### config.mk
export PLATFORM = asap7
export DESIGN_NAME = panel_input
export DESIGN_NICKNAME = d
export VERILOG_FILES = /design/src/rtl/panel_input.sv
export SDC_FILE = /design/constraint.sdc
export NUM_CORES = 1
export LEC_CHECK = 0
export ABC_AREA = 1
export BUFFER_PORTS_ARGS = -buffer_cell BUFx4_ASAP7_75t_R
export CAP_MARGIN = 20
export CORE_MARGIN = 1
export CORE_UTILIZATION = 45
export CORNER = TC
export CTS_BUF_LIST = BUFx4_ASAP7_75t_R
export DETAILED_ROUTE_END_ITERATION = 10
export PLACE_DENSITY_LB_ADDON = 0.25
export SLEW_MARGIN = 25
export SYNTH_ARGS = -nofsm -noshare
export SYNTH_HDL_FRONTEND = slang
export SYNTH_SLANG_ARGS = --single-unit
### constraint.sdc
# times in ps, capacitances in fF
create_clock -name clk -period 290 [get_ports clk]
set_input_delay 14.5 -clock clk [delete_from_list [all_inputs] [get_ports clk]]
set_output_delay 14.5 -clock clk [all_outputs]
set_load 1 [all_outputs]
### src/rtl/panel_input.sv
// Front-panel input conditioner: sync, debounce and a select/run FSM
// producing on / mode / m_pos / cancel for the wash controller.
module panel_input #(
  parameter int DB_CYCLES   = 2000000,
  parameter int LONG_CYCLES = 200000000,
  parameter int CNT_W       = 28
) (
  input  logic       clk,
  input  logic       rst,
  input  logic       sw_power,
  input  logic       btn_start,
  input  logic       btn_mode,
  output logic       on,
  output logic [1:0] mode,
  output logic       m_pos,
  output logic       cancel,
  output logic [3:0] mode_led
);

  typedef enum logic [1:0] {
    OFF,
    SELECT,
    RUN,
    WAIT_REL
  } state_t;

  localparam logic [CNT_W-1:0] DB_LAST   = CNT_W'(DB_CYCLES - 1);
  localparam logic [CNT_W-1:0] LONG_LAST = CNT_W'(LONG_CYCLES - 1);

  // bit 0 power, bit 1 start, bit 2 mode
  logic [2:0]       raw;
  logic [2:0]       sync1;
  logic [2:0]       sync2;
  logic [2:0]       stab;
  logic [1:0]       btn_q;
  logic [CNT_W-1:0] db_cnt [3];
  logic [CNT_W-1:0] hold;
  logic             rise_start;
  logic             rise_mode;
  logic             hold_done;
  state_t           state;
  state_t           state_n;

  assign raw = {btn_mode, btn_start, sw_power};

  always_ff @(posedge clk) begin
    if (!rst) begin
      sync1 <= '0;
      sync2 <= '0;
    end else begin
      sync1 <= raw;
      sync2 <= sync1;
    end
  end

  always_ff @(posedge clk) begin
    if (!rst) begin
      for (int i = 0; i < 3; i++) db_cnt[i] <= '0;
      stab <= '0;
    end else begin
      for (int i = 0; i < 3; i++) begin
        if (sync2[i] == stab[i]) begin
          db_cnt[i] <= '0;
        end else if (db_cnt[i] == DB_LAST) begin
          db_cnt[i] <= '0;
          stab[i]   <= ~stab[i];
        end else begin
          db_cnt[i] <= db_cnt[i] + 1'b1;
        end
      end
    end
  end

  always_ff @(posedge clk) begin
    if (!rst) btn_q <= '0;
    else      btn_q <= stab[2:1];
  end

  assign on         = stab[0];
  assign rise_start = stab[1] & ~btn_q[0];
  assign rise_mode  = stab[2] & ~btn_q[1];
  assign hold_done  = (state == RUN) & on & stab[1] & (hold == LONG_LAST);

  always_ff @(posedge clk) begin
    if (!rst) begin
      hold   <= '0;
      cancel <= 1'b0;
      mode   <= 2'b11;
    end else begin
      cancel <= hold_done;
      if (hold_done)
        hold <= '0;
      else if (state == RUN && on && stab[1])
        hold <= hold + 1'b1;
      else
        hold <= '0;
      // start beats mode when both rise together
      if (state == SELECT && on && rise_mode && !rise_start)
        mode <= mode + 2'd1;
    end
  end

  always_ff @(posedge clk) begin
    if (!rst) state <= OFF;
    else      state <= state_n;
  end

  always_comb begin
    state_n = state;
    if (!on) begin
      state_n = OFF;
    end else begin
      unique case (state)
        OFF:      state_n = SELECT;
        SELECT:   if (rise_start) state_n = RUN;
        RUN:      if (hold_done) state_n = WAIT_REL;
        WAIT_REL: if (!stab[1]) state_n = SELECT;
        default:  state_n = OFF;
      endcase
    end
  end

  always_comb begin
    m_pos    = (state == RUN);
    mode_led = 4'b0001 << mode;
  end

endmodule

==> results of run 1 <==
==> metrics by stage <==
stage          power (mW)  area (um2)  hold WS (ps)  util, %  cells
3_3_place_gp       0.5572       111.5         46.23    48.60   1009
6_report           0.8694       115.5         16.62    50.35   1056
5_1_grt            0.8934       115.5         10.39    50.35   1056
3_5_place_dp       0.5571       111.5         46.24    48.60   1009
4_1_cts            0.8763       115.2        0.4882    50.20   1052
2_1_floorplan      0.5536       104.1         20.55        -    853
==> worst max-delay path by stage <==
stage / endpoint / slack, ps / depth (start not counted)
3_3_place_gp: db_cnt[0][17]$_SDFF_PN0_ / 12 / 8
3_5_place_dp: db_cnt[0][17]$_SDFF_PN0_ / 9 / 8
5_1_grt: db_cnt[0][17]$_SDFF_PN0_ / 1 / 8
2_1_floorplan: db_cnt[1][3]$_SDFF_PN0_ / 0.03 / 8
6_report: db_cnt[2][24]$_SDFF_PN0_ / 14 / 8
4_1_cts: db_cnt[0][17]$_SDFF_PN0_ / 9 / 8
==> power breakdown <==
part / internal (mW) / total [mW] / switching (mW)
Combinational: 0.00739 / 0.0160 / 0.00855
Sequential: 0.520 / 0.521 / 0.00106
Clock: 0.132 / 0.332 / 0.200
Total: 0.660 / 0.869 / 0.210
==> critical path, stage by stage (launching register included) <==
cell and delay (ps):
DFFHQNx1 65, NOR2x1 32, NAND2x1 30, NOR2x1 16
NAND2x1 21, NOR2x2 23, NAND2x1 30, XOR2x2 34
NOR2x1 9
==> repair_timing <==
action	4_1_cts	5_1_grt
endpoints found under the hold margin	8	1
hold buffers	11	1
setup buffers	0	3
setup endpoints to repair	0	3
==> metal layers <==
metal  part of all wire (%)  routed length (um)  track usage [%]  up-vias
M1                        -                   -                -     2841
M2                       46                 718            16.28     3461
M3                       49                 761            13.28      126
M4                      4.1                  65            1.935       32
M5                      1.3                  21            1.353        0
M6                        0                   0                0        0
M7                        0                   0                0        -
==> placed cells by master, fill, tap and decap left out, drive strengths merged, types with 2 or more instances in the layout <==
| cell type | instances |
|---|---|
| OAI21 | 27 |
| AOI21 | 36 |
| AO21 | 12 |
| OR2 | 4 |
| INV | 137 |
| NOR3 | 11 |
| DFFHQN | 128 |
| XNOR2 | 10 |
| NAND2 | 117 |
| AND4 | 15 |
| NOR2 | 151 |
| AND3 | 69 |
| OA21 | 6 |
| NAND3 | 33 |
| BUF | 89 |
| XOR2 | 16 |
| AND2 | 64 |
| OR4 | 2 |
| OR3 | 13 |
==> flip-flops by register name (all words and copies together), names as in the netlist <==
| register | count |
|---|---|
| db_cnt | 84 |
| hold | 28 |
| stab | 3 |
| sync1 | 3 |
| sync2 | 3 |
| btn_q | 2 |
| mode | 2 |
| state | 2 |
| cancel | 1 |
==> Yosys cell counts <==
| library cell | n | area (um2) |
|---|---|---|
| BUFx2 | 9 | 0.6561 |
| INVx3 | 1 | 0.07290 |
| INVx1 | 121 | 5.293 |
| NAND3x1 | 33 | 5.293 |
| DFFHQNx1 | 128 | 37.32 |
| OAI21x1 | 27 | 3.149 |
| AOI211x1 | 1 | 0.1750 |
| OR4x1 | 2 | 0.2041 |
| AND3x4 | 4 | 0.8165 |
| XNOR2x2 | 10 | 1.604 |
| NAND2x1 | 111 | 9.710 |
| AND3x1 | 65 | 5.686 |
| INVx2 | 1 | 0.05832 |
| BUFx6f | 1 | 0.1458 |
| AO21x1 | 12 | 1.050 |
| OR2x2 | 4 | 0.3499 |
| AND5x1 | 1 | 0.1166 |
| BUFx3 | 1 | 0.08748 |
| NOR2x1 | 144 | 12.60 |
| OA211x2 | 1 | 0.1166 |
| AND2x2 | 64 | 5.599 |
| XOR2x2 | 16 | 2.566 |
| OA21x2 | 6 | 0.6124 |
| AOI21x1 | 36 | 4.199 |
| AO31x2 | 1 | 0.2333 |
| OR3x1 | 13 | 1.137 |
| NOR2x2 | 7 | 1.021 |
| NOR3x1 | 11 | 1.764 |
| INVx4 | 1 | 0.08748 |
| AND4x1 | 15 | 1.531 |
| NAND2x2 | 6 | 0.8748 |
==> cell type report <==
cell class,instances,area (um2)
clock buffers,19,1.939
clock inverters,13,0.9331
fillers,1222,113.9
inverters,124,5.511
multi-input cells,590,60.40
flip-flops and latches,128,37.32
well taps,112,3.266
repair buffers,70,6.138
==> cells by family after synthesis <==
logic type | Yosys count | share of synthesized area, %
buf+inv | 135 | 6.147
compound gates | 84 | 9.157
simple gates | 480 | 44.85
xor+xnor | 26 | 4.004
flops | 128 | 35.84
==> impl_metrics.toml, run 1 <==
[clock_network]
cts.clk_slew.worst_paths_ps = 23
cts_max_level = 4
tritoncts = "built"
cts-resized-gates = 0
cts_sinks = 128
root_buffer = "BUFx4"
clock_latency_ps = 76
clock_path_buffers = 2
cts_buffers = 17

[timing]
slew_headroom_pct = 68.74
setup_viol = 0
final.period_utilization_pct = 95.23
tightest_slew_ps = 100.0
tns_ps = 0
fin_skew_ps = 6.351
fin_ws_ps = 13.83
fin_crit_ps = 276.2
hold_viol = 0
maxSlewViolCount = 0
fmax_ghz = 3.621
rsz0062_at_grt = "no"

[power]
peakVddDrop_mv = 2.630
pwr_density_cell_mw_per_mm2 = 7526
leakage_nw = 103.2

[global_routing]
grt_pass1_wl_um = 2698
overflow = 0
grt_max_degree = 18
grt_pass1_vias = 6227
grt_usage_pct = 6.740

[floorplan]
initial_utilization_pct = 45.39
coreArea_um2 = 229.4
die-area_um2 = 296.2
ios = 14
die_x_um = 17.21
die_h_um = 17.21
fp-row-count = 56

[drt]
finalWirelength_um = 1567
vias_per_cell = 6.117
drt_pass1_iterations = 4
ant_nets = 0
drt_iter0_markers = 61
routedWlPerCell_um = 1.484
num_vias = 6460
drcViolationCount = 0

[status]
status = "completed"

[synthesis]
ys_seq_area_share_pct = 35.84
synth_cell_types = 31
yosysWarnings = 1
synth_nets = 858
syn_avg_cell_area_um2 = 0.1221
syn_inst = 853
ys_seq_elements = 128
netlist_area_um2 = 104.1

[cells_and_area]
antenna_cells = 0
fin_nets = 936
area_delta_synth_final_pct = 10.94
drive_gt1_share_pct = 23.73

[worst_setup_path]
crit_type = "reg -> reg"
start_kind = "flip-flop"
arrival_ps = 337
rrSetupSlack_ps = 14
cp_data_required_time_ps = 351
critPathLaunch = "db_cnt[2][2]$_SDFF_PN0_"
reg2reg_depth = 8
r2r_start = "db_cnt[2][2]$_SDFF_PN0_"
end_kind = "flip-flop"
regToRegEndpoint = "db_cnt[2][24]$_SDFF_PN0_"
critical_path.max_fanout = 5

[hold_path]
whs_endpoint = "sync1[1]$_SDFF_PN0_"
holdPathStages = 5
hp-class = "in -> reg"
min_from = "btn_start"

[placed_design]
place.gp.congestion = 0.5571
dpl.hpwl_um = 1211
pre_cts_ws_ps = 9.487
portBuffers = 13

[run]
maxCapViolCount = 0
No activity file was read; power rests on OpenSTA's default activity.
==> run 2, diff against run 1 <==
--- a/config.mk
+++ b/config.mk
@@ -14,7 +14,7 @@
 export CTS_BUF_LIST = BUFx4_ASAP7_75t_R
 export DETAILED_ROUTE_END_ITERATION = 10
 export PLACE_DENSITY_LB_ADDON = 0.25
-export SLEW_MARGIN = 25
+export SLEW_MARGIN = 20
 export SYNTH_ARGS = -nofsm -noshare
 export SYNTH_HDL_FRONTEND = slang
 export SYNTH_SLANG_ARGS = --single-unit
==> constraint.sdc (replaced) <==
# times in ps, capacitances in fF
create_clock -name clk -period 360 [get_ports clk]
set_input_delay 18 -clock clk [delete_from_list [all_inputs] [get_ports clk]]
set_output_delay 18 -clock clk [all_outputs]
set_load 1 [all_outputs]
==> run 2 against run 1 <==
Non-clock buffer count is 38 lower. Routed wire length decreased by 1.5%. Largest cell class unchanged. Worst hold slack got worse by 13 ps. Highest routed layer unchanged. Sequential share of layout area grew 0.87 points. Sequential power down 19%.
==> impl_metrics.toml, run 2 (same netlist as run 1, synthesis figures left out) <==
[status]
status = "completed"

[hold_path]
min_from = "rst"
holdPathStages = 4
whs_endpoint = "state[0]$_SDFFE_PN0P_"
hp-class = "in -> reg"

[clock_network]
root_buffer = "BUFx4"
cts_max_level = 4
cts.clk_slew.worst_paths_ps = 24
cts_setup_buffers = 0
clock_latency_ps = 75
clock_path_buffers = 2
cts_sinks = 128
tritoncts = "built"
cts_buffers = 17

[timing]
setup_viol = 0
fin_skew_ps = 5.711
hold_viol = 0
maxSlewViolCount = 0
fin_crit_ps = 314.7
fin_ws_ps = 45.27
slew_headroom_pct = 69.49
final.period_utilization_pct = 87.42
tns_ps = 0
fmax_ghz = 3.177
tightest_slew_ps = 97.63
rsz0062_at_grt = "no"

[worst_setup_path]
r2r_start = "hold[0]$_SDFF_PP0_"
rrSetupSlack_ps = 45
end_kind = "flip-flop"
crit_type = "reg -> reg"
start_kind = "flip-flop"
reg2reg_depth = 7
arrival_ps = 376
regToRegEndpoint = "hold[2]$_SDFF_PP0_"
critical_path.max_fanout = 7
cp_data_required_time_ps = 421

[placed_design]
pre_cts_ws_ps = 45.87
dpl.hpwl_um = 1170
place.gp.congestion = 0.5565
dpl_cell_area_um2 = 108.7
portBuffers = 13

[cells_and_area]
drive_gt1_share_pct = 20.53
largest_register_ffs = 84
area_delta_synth_final_pct = 8.024
antenna_cells = 0
final_common_cell = "NOR2x1"
fin_area_um2 = 112.5
nFillCells = 1204
largest-register = "db_cnt"
fin_nets = 898
layout_common_cells = "NOR2x1, DFFHQNx1, INVx1, NAND2x1, AND3x1"
largest_registers = "db_cnt: 84 flops, hold: 28 flops"

[global_routing]
grt_max_degree = 20
grt_pass1_wl_um = 2656
grt_usage_pct = 6.657
grt_pass1_vias = 6110
overflow = 0

[drt]
drcViolationCount = 0
vias_per_cell = 6.148
routedWlPerCell_um = 1.516
ant_nets = 0
drt_pass1_iterations = 3
drt_iter0_markers = 128
finalWirelength_um = 1543
num_vias = 6259

[power]
power.total_mw = 0.7126
leakage_nw = 96.20
peakVddDrop_mv = 2.185
pwr_density_cell_mw_per_mm2 = 6335

[floorplan]
die-area_um2 = 296.2
coreArea_um2 = 229.4
die_x_um = 17.21
ios = 14
fp-row-count = 56
initial_utilization_pct = 45.39
die_h_um = 17.21

[run]
maxCapViolCount = 0
run 2: changes by cell type in the layout (fill, tap and decap cells not counted), sizes merged:
| cell | before | now |
|---|---|---|
| BUF | 89 | 51 |
run 2: where the power goes:
| part | leakage, nW | switching [mW] | internal (mW) |
|---|---|---|---|
| logic | 64.7 | 0.00668 | 0.00549 |
| clock network | 3.52 | 0.170 | 0.110 |
| registers | 28.0 | 0.000902 | 0.419 |
run 2: per-stage QoR:
stage               cells  utilization [%]  hold slack [ps]
global placement      975            47.36            48.57
global route         1018            49.03            1.326
finish               1018            49.03            3.611
floorplan             853                -            24.05
detailed placement    975            47.36            48.67
CTS                  1018            49.03            1.985
run 2: what timing repair did:
| item | 4_1_cts | 5_1_grt |
|---|---|---|
| hold buffers | 11 | 0 |
| resized for setup | 0 | 0 |
| hold endpoints to repair | 8 | 0 |
run 2: worst max-delay path by stage:
stage / startpoint / slack [ps] / depth (start not counted) / end
5_1_grt: hold[0]$_SDFF_PP0_ / 36 / 7 / hold[9]$_SDFF_PP0_
4_1_cts: hold[0]$_SDFF_PP0_ / 47 / 7 / hold[9]$_SDFF_PP0_
3_5_place_dp: hold[0]$_SDFF_PP0_ / 46 / 7 / hold[9]$_SDFF_PP0_
6_report: hold[0]$_SDFF_PP0_ / 45 / 7 / hold[2]$_SDFF_PP0_
2_1_floorplan: db_cnt[1][0]$_SDFF_PN0_ / 70 / 8 / db_cnt[1][3]$_SDFF_PN0_
3_3_place_gp: hold[0]$_SDFF_PP0_ / 49 / 7 / hold[2]$_SDFF_PP0_
run 2: layout make-up:
cell class / instances / area [um2] / share of cell area (%)
Inverter: 124 / 5.511 / 4.900
Clock inverter: 13 / 1.094 / 0.9721
Sequential cell: 128 / 37.32 / 33.18
Timing Repair Buffer: 32 / 2.945 / 2.618
Clock buffer: 19 / 1.939 / 1.724
Tap cell: 112 / 3.266 / 2.903
Multi-Input combinational cell: 590 / 60.40 / 53.70
run 2: critical path, cell delays in order (launching register included):
cell and delay (ps):
DFFHQNx1 67, NOR2x1 23, NAND2x1 35, NOR2x2 33
AND2x2 33, AOI21x1 42, BUFx3 38, AND3x1 26
run 2: per-layer routing:
layer | global-route usage (%) | up-vias | wire length [um]
M4 | 1.725 | 25 | 46
M5 | 1.610 | 0 | 25
M1 | - | 2765 | -
M3 | 13.17 | 98 | 749
M6 | 0 | 0 | 0
M2 | 15.93 | 3371 | 722
M7 | 0 | - | 0
==> run 3, diff against run 2 <==
==> constraint.sdc (replaced) <==
# times in ps, capacitances in fF
create_clock -name clk -period 360 [get_ports clk]
set_input_delay 36 -clock clk [delete_from_list [all_inputs] [get_ports clk]]
set_output_delay 36 -clock clk [all_outputs]
set_load 1 [all_outputs]
==> run 3 against run 2 <==
Final area is 0.13% lower. Critical path type unchanged. Core utilization decreased by 0.063 points. Highest routed layer unchanged. Combinational power is 3% lower.
==> impl_metrics.toml, run 3 (same netlist as run 1, synthesis figures left out) <==
[worst_setup_path]
critPathMaxStageDelay_ps = 67
arrival_ps = 374
rrSetupSlack_ps = 47
end_kind = "flip-flop"
reg2reg_depth = 7
cp_data_required_time_ps = 421
crit_type = "reg -> reg"
crit_chain = "NOR2x1 -> NAND2x1 -> NOR2x2 -> AND2x2 -> AOI21x1 -> BUFx3 -> AND3x1"
start_kind = "flip-flop"
cp_slowest_cell = "DFFHQNx1"
critical_path.max_fanout = 7

[drt]
vias_per_cell = 6.155
num_vias = 6253
finalWirelength_um = 1538
m2_length_um = 718
drcViolationCount = 0
ant_nets = 0
dr.max_layer_used = "M5"
drt_iter0_markers = 119
routedWlPerCell_um = 1.514
wl_m3_um = 746
m4_wirelength_um = 49
drt_pass1_iterations = 2

[timing]
maxSlewViolCount = 0
fin_crit_ps = 313.1
final.period_utilization_pct = 86.96
slew_headroom_pct = 69.11
tns_ps = 0
tightest_slew_ps = 98.83
rsz0062_at_grt = "no"
fmax_ghz = 3.194
setup_viol = 0
fin_skew_ps = 5.545
hold_slack_ps = 14.50
hold_viol = 0
fin_ws_ps = 46.93

[power]
switching_power_mw = 0.1776
leakage_nw = 96.06
seq_power_share_pct = 58.9
clkPwrFrac_pct = 39.4
p_int_mw = 0.5345
p_sw_share_pct = 24.94
peakVddDrop_mv = 2.178
combPwrFrac_pct = 1.7
pwr_density_cell_mw_per_mm2 = 6340
power.total_mw = 0.7122

[placed_design]
dpl.hpwl_um = 1170
dpl_cell_area_um2 = 108.7
pre_cts_ws_ps = 45.87
place.gp.congestion = 0.5565
dp_cells = 975
portBuffers = 13

[cells_and_area]
drive_gt1_share_pct = 20.35
fin_area_um2 = 112.3
final_cells = 1016
final_common_cell = "NOR2x1"
largest-register = "db_cnt"
fin_nets = 896
antenna_cells = 0
largest_registers = "db_cnt: 84 flops, hold: 28 flops"
layout_common_cells = "NOR2x1, DFFHQNx1, INVx1, NAND2x1, AND3x1"
post-route-util_pct = 48.96
largest_register_ffs = 84
area_delta_synth_final_pct = 7.883

[global_routing]
grt_usage_pct = 6.646
overflow = 0
grt_pass1_wl_um = 2651
grt_max_degree = 20
grt_pass1_vias = 6096

[clock_network]
clock_path_buffers = 2
cts_setup_buffers = 0
clock_latency_ps = 75
cts_sinks = 128
cts_buffers = 17
cts.clk_slew.worst_paths_ps = 22
tritoncts = "built"
root_buffer = "BUFx4"
cts_max_level = 4

[status]
status = "completed"

[floorplan]
die_x_um = 17.21
die_h_um = 17.21
initial_utilization_pct = 45.39
die-area_um2 = 296.2
fp-row-count = 56
coreArea_um2 = 229.4
ios = 14

[hold_path]
hp-class = "in -> reg"
holdPathStages = 4

[run]
maxCapViolCount = 0
-- run 3: area by class of cell --
cell class	count	area, um2
Multi-Input combinational cell	590	60.40
Fill cell	1203	117.1
Timing Repair Buffer	30	2.799
Clock buffer	19	1.939
Clock inverter	13	1.094
Inverter	124	5.511
Tap cell	112	3.266
Sequential cell	128	37.32
-- run 3: worst paths after layout --
kind                          end                start
min reg2reg   sync2[0]$_SDFF_PN0_  sync1[0]$_SDFF_PN0_
min          stab[0]$_SDFFE_PN0P_                  rst
max            hold[2]$_SDFF_PP0_   hold[0]$_SDFF_PP0_
max reg2reg    hold[2]$_SDFF_PP0_   hold[0]$_SDFF_PP0_
-- run 3: power groups by stage --
stage          logic (mW)  registers [mW]  clock network (mW)
6_report           0.0118           0.420               0.281
5_1_grt            0.0126           0.420               0.299
4_1_cts            0.0120           0.420               0.287
3_5_place_dp       0.0104           0.438                   0
3_3_place_gp       0.0104           0.438                   0
2_1_floorplan     0.00811           0.438                   0
-- run 3: layer usage --
metal | GRT usage, % | up-vias
M6 | 0 | 0
M2 | 15.93 | 3367
M4 | 1.725 | 24
M7 | 0 | -
M3 | 13.12 | 101
M1 | - | 2761
M5 | 1.610 | 0
-- run 3: what timing repair did --
item,in CTS,in global routing
hold buffers,9,0
endpoints found under the hold margin,4,0
gates resized for setup,0,0
-- run 3: critical path, delay by kind of cell (launching register included) --
family / cells / cell delay, ps
and+or+nand+nor: 5 / 151
buffers and inverters: 1 / 38
AOI/OAI and AO/OA: 1 / 41
DFF: 1 / 67
